$ cat src/rtl/keccak_pad_buffer_pkg.sv
// Shared types and constants for the Keccak input pad buffer.
// Build option SHA3_PAD_EN selects the SHA-3 domain suffix (0x06) instead of plain Keccak (0x01).
package pkg_keccak;

  localparam int N = 64;

  typedef enum logic [1:0] {
    IDLE = 2'd0,
    FILL = 2'd1,
    PAD  = 2'd2,
    HOLD = 2'd3
  } pad_state_t;

`ifdef SHA3_PAD_EN
  localparam logic [7:0] PAD_SUFFIX = 8'h06;
`else
  localparam logic [7:0] PAD_SUFFIX = 8'h01;
`endif

  localparam logic [7:0] PAD_FINAL = 8'h80;

endpackage

$ cat src/rtl/keccak_pad_buffer_word.sv
// Combinational pad of the final message word: keeps the valid bytes, inserts the domain
// suffix right after them, clears the rest, and marks the block end when this is the last slot.
module keccak_pad_word
  import pkg_keccak::*;
#(
  parameter int W   = N,
  parameter int LBW = $clog2(W / 8 + 1)
) (
  input  logic [W-1:0]   word,
  input  logic [LBW-1:0] last_bytes,
  input  logic           is_final_slot,
  output logic [W-1:0]   padded
);

  localparam int BPW = W / 8;

  logic [7:0] byte_s;
  logic       room_s;

  // Byte-wise substitution; a completely full word leaves no room and passes through untouched.
  always_comb begin
    padded = '0;
    byte_s = 8'h00;
    room_s = (int'(last_bytes) < BPW);
    for (int k = 0; k < BPW; k++) begin
      if (!room_s) begin
        byte_s = word[8*k +: 8];
      end else if (k < int'(last_bytes)) begin
        byte_s = word[8*k +: 8];
      end else if (k == int'(last_bytes)) begin
        byte_s = PAD_SUFFIX;
      end else begin
        byte_s = 8'h00;
      end
      if ((k == BPW - 1) && room_s && is_final_slot) begin
        padded[8*k +: 8] = byte_s | PAD_FINAL;
      end else begin
        padded[8*k +: 8] = byte_s;
      end
    end
  end

endmodule

$ cat src/rtl/keccak_pad_buffer.sv
// Collects W-bit words into a RATE-bit block, applies pad10*1 with a domain suffix and offers
// each finished block over valid/ready. SHA3_PAD_EN (see package) selects the suffix value.
module keccak_pad_buffer
  import pkg_keccak::*;
#(
  parameter int W    = N,
  parameter int RATE = 1088
) (
  input  logic                       Clock,
  input  logic                       Reset,
  input  logic                       Start,
  input  logic [W-1:0]               Din,
  input  logic                       Din_valid,
  input  logic                       Last_block,
  input  logic [$clog2(W/8+1)-1:0]   Last_bytes,
  output logic                       Buffer_full,
  output logic [RATE-1:0]            Block,
  output logic                       Block_valid,
  output logic                       Block_last,
  input  logic                       Block_ready
);

  localparam int WPB = RATE / W;
  localparam int CW  = $clog2(WPB + 1);
  localparam int LBW = $clog2(W / 8 + 1);
  localparam int BPW = W / 8;

  pad_state_t      state_q, state_d;
  logic [CW-1:0]   cnt_q, cnt_d;
  logic [CW-1:0]   pad_slot_q, pad_slot_d;
  logic [RATE-1:0] block_q, block_d;
  logic            valid_q, valid_d;
  logic            last_q, last_d;
  logic            pend_q, pend_d;
  logic            full_q, full_d;

  logic [W-1:0]    padded_s;
  logic            at_end_s;
  logic            last_full_s;

  assign at_end_s    = (cnt_q == CW'(WPB - 1));
  assign last_full_s = (Last_bytes >= LBW'(BPW));

  keccak_pad_word #(.W(W), .LBW(LBW)) u_pad_word (
    .word          (Din),
    .last_bytes    (Last_bytes),
    .is_final_slot (at_end_s),
    .padded        (padded_s)
  );

  // Next-state and next-block computation for the fill/pad/hold sequence.
  always_comb begin
    state_d    = state_q;
    cnt_d      = cnt_q;
    pad_slot_d = pad_slot_q;
    block_d    = block_q;
    valid_d    = valid_q;
    last_d     = last_q;
    pend_d     = pend_q;
    if (Start) begin
      // Start from any state opens a fresh message and drops any Din this cycle.
      state_d    = FILL;
      cnt_d      = '0;
      pad_slot_d = '0;
      block_d    = '0;
      valid_d    = 1'b0;
      last_d     = 1'b0;
      pend_d     = 1'b0;
    end else begin
      case (state_q)
        IDLE: begin
          state_d = IDLE;
        end
        FILL: begin
          if (Din_valid) begin
            cnt_d = cnt_q + CW'(1);
            for (int i = 0; i < WPB; i++) begin
              if (i == int'(cnt_q)) begin
                block_d[i*W +: W] = Last_block ? padded_s : Din;
              end else if (Last_block && last_full_s && (i == int'(cnt_q) + 1)) begin
                block_d[i*W +: W] = {{(W-8){1'b0}}, PAD_SUFFIX};
              end else begin
                block_d[i*W +: W] = block_q[i*W +: W];
              end
            end
            if (Last_block && last_full_s && at_end_s) begin
              // No room left for padding: ship this block and pad a fresh one afterwards.
              pend_d  = 1'b1;
              state_d = HOLD;
              valid_d = 1'b1;
              last_d  = 1'b0;
            end else if (Last_block) begin
              pad_slot_d = last_full_s ? (cnt_q + CW'(1)) : cnt_q;
              state_d    = PAD;
            end else if (at_end_s) begin
              state_d = HOLD;
              valid_d = 1'b1;
              last_d  = 1'b0;
            end else begin
              state_d = FILL;
            end
          end else begin
            state_d = FILL;
          end
        end
        PAD: begin
          for (int i = 0; i < WPB; i++) begin
            if (i > int'(pad_slot_q)) begin
              block_d[i*W +: W] = '0;
            end else begin
              block_d[i*W +: W] = block_q[i*W +: W];
            end
          end
          block_d[RATE-1 -: 8] = block_d[RATE-1 -: 8] | PAD_FINAL;
          last_d  = 1'b1;
          valid_d = 1'b1;
          state_d = HOLD;
        end
        HOLD: begin
          if (Block_ready) begin
            if (last_q) begin
              state_d = IDLE;
              valid_d = 1'b0;
              last_d  = 1'b0;
            end else if (pend_q) begin
              block_d       = '0;
              block_d[7:0]  = PAD_SUFFIX;
              pad_slot_d    = '0;
              pend_d        = 1'b0;
              valid_d       = 1'b0;
              state_d       = PAD;
            end else begin
              state_d = FILL;
              cnt_d   = '0;
              block_d = '0;
              valid_d = 1'b0;
            end
          end else begin
            state_d = HOLD;
          end
        end
        default: begin
          state_d    = IDLE;
          cnt_d      = '0;
          pad_slot_d = '0;
          block_d    = '0;
          valid_d    = 1'b0;
          last_d     = 1'b0;
          pend_d     = 1'b0;
        end
      endcase
    end
    full_d = (state_d != FILL);
  end

  // State, block storage and registered handshake outputs.
  always_ff @(posedge Clock or negedge Reset) begin
    if (!Reset) begin
      state_q    <= IDLE;
      cnt_q      <= '0;
      pad_slot_q <= '0;
      block_q    <= '0;
      valid_q    <= 1'b0;
      last_q     <= 1'b0;
      pend_q     <= 1'b0;
      full_q     <= 1'b1;
    end else begin
      state_q    <= state_d;
      cnt_q      <= cnt_d;
      pad_slot_q <= pad_slot_d;
      block_q    <= block_d;
      valid_q    <= valid_d;
      last_q     <= last_d;
      pend_q     <= pend_d;
      full_q     <= full_d;
    end
  end

  assign Buffer_full = full_q;
  assign Block       = block_q;
  assign Block_valid = valid_q;
  assign Block_last  = last_q;

endmodule

$ cat config.mk
export PLATFORM = asap7
export DESIGN_NAME = keccak_pad_buffer
export DESIGN_NICKNAME = d
export VERILOG_FILES = /design/src/rtl/keccak_pad_buffer_pkg.sv /design/src/rtl/keccak_pad_buffer_word.sv /design/src/rtl/keccak_pad_buffer.sv
export SDC_FILE = /design/constraint.sdc
export NUM_CORES = 2
export LEC_CHECK = 0
export ABC_AREA = 0
export BUFFER_PORTS_ARGS = -buffer_cell BUFx2_ASAP7_75t_R
export CAP_MARGIN = 10
export CORE_ASPECT_RATIO = 1.4
export CORE_MARGIN = 1.5
export CORE_UTILIZATION = 25
export CORNER = WC
export CTS_CLUSTER_SIZE = 25
export DETAILED_ROUTE_END_ITERATION = 16
export PLACE_DENSITY = 0.44
export SYNTH_ARGS = -nofsm -noshare
export SYNTH_HDL_FRONTEND = slang
export SYNTH_SLANG_ARGS = --single-unit
$ cat constraint.sdc
# times in ps, capacitances in fF
create_clock -name Clock -period 1180 [get_ports Clock]
set_input_delay 236 -clock Clock [delete_from_list [all_inputs] [get_ports Clock]]
set_output_delay 236 -clock Clock [all_outputs]
set_load 10 [all_outputs]
# [Word-level counts from Yosys, hierarchy flattened]
# Index checks and enable logic that the tools add are counted.
# Widths: inputs -> output; s select.
[word_totals] regBits=1104 inputBits=74 out_inout_bits=1091 elab_cells=314
[classes] addsub=2 order_cmp=26 eq_ne=88 n_mux=125 reduce_logical=48
[op_table] operator="$mux 1088" n=4
[op_table] operator="$pmux 1088 s3" n=1
[op_table] operator="$mux 64" n=50
[op_table] operator="$eq 5x32->1 const A" n=8
[op_table] operator="$mux 8" n=17
[op_table] operator="$eq 4x32->1 const A" n=4
[op_table] operator="$reduce_and 6->1" n=17
[op_table] operator="$ne 4x4->1 const B" n=19
[op_table] operator="$ne 3x3->1 const B" n=24
[op_table] operator="$mux 5" n=13
[op_table] operator="$eq 3x32->1 const A" n=2
[op_table] operator="$mux 63" n=1
[op_table] operator="$eq 5x5->1 const A" n=9
[op_table] operator="$gt 4x5->1 const A" n=8
[op_table] operator="$eq 2x32->1 const A" n=1
[op_table] operator="$logic_not 32->1" n=1
[op_table] operator="$mux 1" n=25
[op_table] operator="$eq 4x5->1 const A" n=4
[op_table] operator="$gt 3x5->1 const A" n=4
[op_table] operator="$logic_and 1x1->1" n=20
[op_table] operator="$pmux 5 s2" n=2
[op_table] operator="$reduce_and 5->1" n=4
[op_table] operator="$eq 4x4->1 const A" n=4
[op_table] operator="$lt 3x4->1 const A" n=4
[op_table] operator="29 further kinds" n=43

# [Longest topological paths before layout]
[depth] ltp_word=10 ltp_mapped=9 ltp_nobuf=5

# [Modules after synthesis]
# Synthesis repeated with hierarchy kept, for this count alone.
[hier_totals] cells_unflattened=5017 area_unflattened_um2=742.428
[modules_own_cells] module="keccak_pad_buffer" instances=1 cells_each=4926 area_per_inst_um2=734.045 seq_area_each_um2=418.504
[modules_own_cells] module="keccak_pad_word" instances=1 cells_each=91 area_per_inst_um2=8.384 seq_area_each_um2=0.000

# [Worst setup path after synthesis]
# No wires, ideal clock.
[synth_timing] path_kind="input to register" start="input port Last_bytes[3]" end="register block_q[439] (netlist: Block[439])" setup_time_ps=38.5 arrival_ps=593.5 required_ps=1141.5 setup_slack_ps=548.1 cell_stages=8 n_path_buf=3 cell_sequence="BUFx2 NAND2x1 OR5x1 AO32x1 BUFx2 BUFx3 OR4x1 OAI21x1"
[synth_via] elab_chain_len=8 word_cells_on_any_way=14 classes_between="order compare (3); eq/ne (1); mux (7); reduce/logical (3)"
[synth_rtl] item="from (decl)" line_no="keccak_pad_buffer.sv:15" rtl="input logic [$clog2(W/8+1)-1:0] Last_bytes,"
[synth_rtl] item="$lt 3x4->1" line_no="keccak_pad_buffer_word.sv:28" rtl="end else if (k < int'(last_bytes)) begin"
[synth_rtl] item="$mux 8" line_no="keccak_pad_buffer_word.sv:28"
[synth_rtl] item="$mux 8" line_no="keccak_pad_buffer_word.sv:26" rtl="if (!room_s) begin"
[synth_rtl] item="$mux 64" line_no="keccak_pad_buffer.sv:79" rtl="block_d[i*W +: W] = Last_block ? padded_s : Din;"
[synth_rtl] item="$mux 64" line_no="keccak_pad_buffer.sv:78" rtl="if (i == int'(cnt_q)) begin"
[synth_rtl] item="$mux 1088" line_no="keccak_pad_buffer.sv:75" rtl="if (Din_valid) begin"
[synth_rtl] item="$pmux 1088 s3" line_no="keccak_pad_buffer.sv:70" rtl="case (state_q)"
[synth_rtl] item="$mux 1088" line_no="keccak_pad_buffer.sv:60" rtl="if (Start) begin"
[synth_rtl] item="to (signal assigned)" line_no="keccak_pad_buffer.sv:171" rtl="block_q <= block_d;"
[synth_rtl] item="to (decl)" line_no="keccak_pad_buffer.sv:31" rtl="logic [RATE-1:0] block_q, block_d;"
# Parallel ways exist; a longest one is shown, timed or not. The select of a mux whose other input is x is not followed.
# A chain may end at the register's enable or synchronous reset.

# [Worst setup path in the final report]
[layout_timing] start="register state_q[1]" end="register block_q[902] (netlist: Block[902])"
[layout_via] elab_chain_len=3 word_cells_on_any_way=12 classes_between="eq/ne (8); mux (2); reduce/logical (2)"
[layout_rtl] item="from (decl)" line_no="keccak_pad_buffer.sv:28" rtl="pad_state_t state_q, state_d;"
[layout_rtl] item="from (signal assigned)" line_no="keccak_pad_buffer.sv:168" rtl="state_q <= state_d;"
[layout_rtl] item="$eq 2x1->1 / $eq 2x2->1 (equally long branches)" line_no="keccak_pad_buffer.sv:70"
[layout_rtl] item="$ne 4x4->1 (no line), or another cell as far along"
[layout_rtl] item="$reduce_and 6->1 (no line) / $mux 1088 (equally long branches)"
# Parallel ways exist; a longest one is shown, timed or not.

==> results.cfg <==
[outcome]
outcome = completed

[sta]
slew_violations = 0
fmax_ghz = 1.168
finalSetupViolCount = 0
min_period_ps = 856.1
rsz0062_at_grt = no
tns_ps = 0
relSlewSlack = 0.01465
layout_setup_ws_ps = 323.9
tightest_slew_ps = 315.3
min_period_over_period = 0.7255
hold_viol_final = 0
fin_skew_ps = 14.71

[placement]
hpwlAfterDp_um = 24170
io_buffers = 1164
placed_area_um2 = 879.1
place.gp.congestion = 0.5876
pre_cts_ws_ps = 274.5

[grt]
grt_pass1_vias = 51350
grt_max_degree = 77
grtUsageTotal = 0.1135
grt_pass1_wl_um = 43710
grt_remaining_overflow = 0

[power_and_ir_drop]
max-vdd-ir-drop_uv = 1038
power_mw = 1.854
leakage_nw = 10440
p_per_area_mw_per_mm2 = 2020

[yosys]
yosysWarningCount = 1
yosysSeqAreaShare = 0.5587
synth_fa_ha_area_frac = 0
ys.flop_type = DFFASRHQNx1
yosys.area.top_type = DFFASRHQNx1
ys_types = 41
yosysTopAreaCellShare = 0.5587
syn_area_per_cell_um2 = 0.1503
synth-xor-area-share = 0.0006423
synth_comb_area_leader = compound AO/OA/AOI/OAI gates
synth_compound_area_frac = 0.1841
ys_ff_latch = 1104
synthCells = 4984
ys_async_sr_fraction = 1.000
synth_area_um2 = 749.0
synthSimpleGateAreaFrac = 0.1439
ys_top_cells_by_area = DFFASRHQNx1 56%, INVx1 6.5%, OAI21x1 6.1%

[detailed_routing]
num_vias = 62580
drc_errors = 0
dr.pass1.iters = 7
wl_m2_um = 12880
routed_wl_um = 33180
route.m3.wl_um = 15630
vias_per_cell = 8.154
drt_iter0_markers = 1401
postRouteAntennaNets = 0
routed-wl-m4_um = 3710
top_layer = M6
wire_per_inst_um = 4.324

[worst_setup_path]
path_buf_inv = 2
cp.arrival_ps = 944
slowest_delay_ps = 172
critPathLaunchType = flop
worst_ep_required_time_ps = 1268
slowest_stage = DFFASRHQNx1
path_class = flop to flop
cp_max_fo = 41
critPathTopFamily = compound AO/OA/AOI/OAI gates
endpoint_kind = flop
crit_chain = INVx2, OA31x2, AO32x2, NOR2x2, BUFx5, OAI21x1

[clock_network]
cts.clk_slew.worst_paths_ps = 22
cts_sinks = 1104
cts_setup_buffers = 0
clk_path_buf_depth = 3
cts_buffers = 67
cts_resized = 0
cts_tree = built
cts-root-buf = BUFx16f
cts_hold_buf = 0
htree_levels = 3
clock_latency_ps = 138

[cells_and_area]
finish.instance_area_um2 = 917.6
synthToLayoutAreaGrowth_pct = 22.51
drive_gt1_frac = 0.2279
final_common_cell = BUFx2
antenna_cells = 0
layout_common_cells = 1241 x BUFx2, 1113 x INVx1, 1104 x DFFASRHQNx1, 1104 x TIEHIx1, 445 x AO21x1
fin_nets = 7102

[floorplan]
die_area_mm2 = 0.003338
chipHeight_um = 67.77
coreArea_mm2 = 0.002983
rows = 239
initial_core_util = 0.2511
die_width_um = 49.26
io_pins = 1165

[run]
maxCapViolations = 0

[min_path]
hold_class = flop to flop
[final cells by class]
class	count	area (µm²)
tie cells	1104	48.29
inverters	1116	48.86
fillers	14020	2065
flip-flops and latches	1104	418.5
clock inverters	19	3.353
clock buffers	99	34.42
multi-input cells	2315	246.2
well taps	598	17.44
repair buffers	1320	100.6
[worst register-to-register path, delay by kind of cell (launching register included)]
kind                   cells  stage delay [ps]
AO/OA/AOI/OAI              3              353
flip-flops                 1              172
AND/OR/NAND/NOR            1              120
buffers and inverters      2              161
[cell usage after synthesis (2+ instances only)]
cell type / count
OR4x1: 357
OR2x2: 8
AOI21x1: 40
BUFx6f: 13
AO22x1: 2
NOR2x1: 20
BUFx12f: 3
AND2x2: 78
AND5x1: 5
OR3x1: 59
BUFx4f: 11
INVx1: 1113
INVx2: 3
XNOR2x2: 3
NAND2x1: 85
BUFx3: 57
OA211x2: 36
NOR2x2: 4
OA31x2: 4
AO21x1: 447
OA21x2: 26
NOR3x1: 3
BUFx2: 363
AO31x2: 2
AO32x1: 7
NAND3x1: 3
AOI22x1: 3
AOI211x1: 5
DFFASRHQNx1: 1104
OR5x1: 8
AND4x1: 410
AND3x1: 47
OAI22x1: 256
OAI21x1: 391
OA22x2: 2
[sequential cells by signal, indices dropped and copies added (netlist names)]
signal	flops
Block	1088
state_q	2
Buffer_full	1
cnt_q	5
Block_last	1
pend_q	1
Block_valid	1
pad_slot_q	5
[where the power goes]
group          switching, mW  leakage (nW)  internal, mW
registers             0.0162          2020         0.528
clock network          0.340           806         0.523
logic                  0.354          7620        0.0817
[metal layers]
| layer | up-vias | GRT usage |
|---|---|---|
| M3 | 4897 | 0.2264 |
| M6 | 0 | 0 |
| M1 | 19660 | - |
| M5 | 6 | 0.01842 |
| M4 | 705 | 0.04517 |
| M2 | 37320 | 0.2656 |
| M7 | - | 0 |
[final timing paths]
| check | to | slack (ps) | start | cells after the start |
|---|---|---|---|---|
| setup reg to reg | Block[902]$_DFFE_PN0P_ | 324 | state_q[1]$_DFF_PN0_ | 6 |
| min in group asynchronous | Block[631]$_DFFE_PN0P_ | 113 | Reset | 1 |
| max in group asynchronous | Block[396]$_DFFE_PN0P_ | 708 | Reset | 3 |
| setup / recovery | Block[902]$_DFFE_PN0P_ | 324 | state_q[1]$_DFF_PN0_ | 6 |
| hold / removal | Block[154]$_DFFE_PN0P_ | 82 | Block[154]$_DFFE_PN0P_ | 1 |
| hold reg to reg | Block[154]$_DFFE_PN0P_ | 82 | Block[154]$_DFFE_PN0P_ | 1 |
[stage by stage]
stage	hold slack (ps)	util	instances
after detailed placement	81.94	0.2947	7555
after global placement	82.02	0.2947	7555
after CTS	82.31	0.3074	7673
after global routing	83.32	0.3076	7675
final	81.73	0.3076	7675
after floorplan	79.05	-	6087
[kinds of logic after synthesis]
kind of cell	Yosys count
buffers and inverters	1564
AO/OA/AOI/OAI	1223
flip-flops	1104
AND/OR/NAND/NOR	1089
XOR/XNOR	3
other	1
No activity file was read; power rests on OpenSTA's default activity.
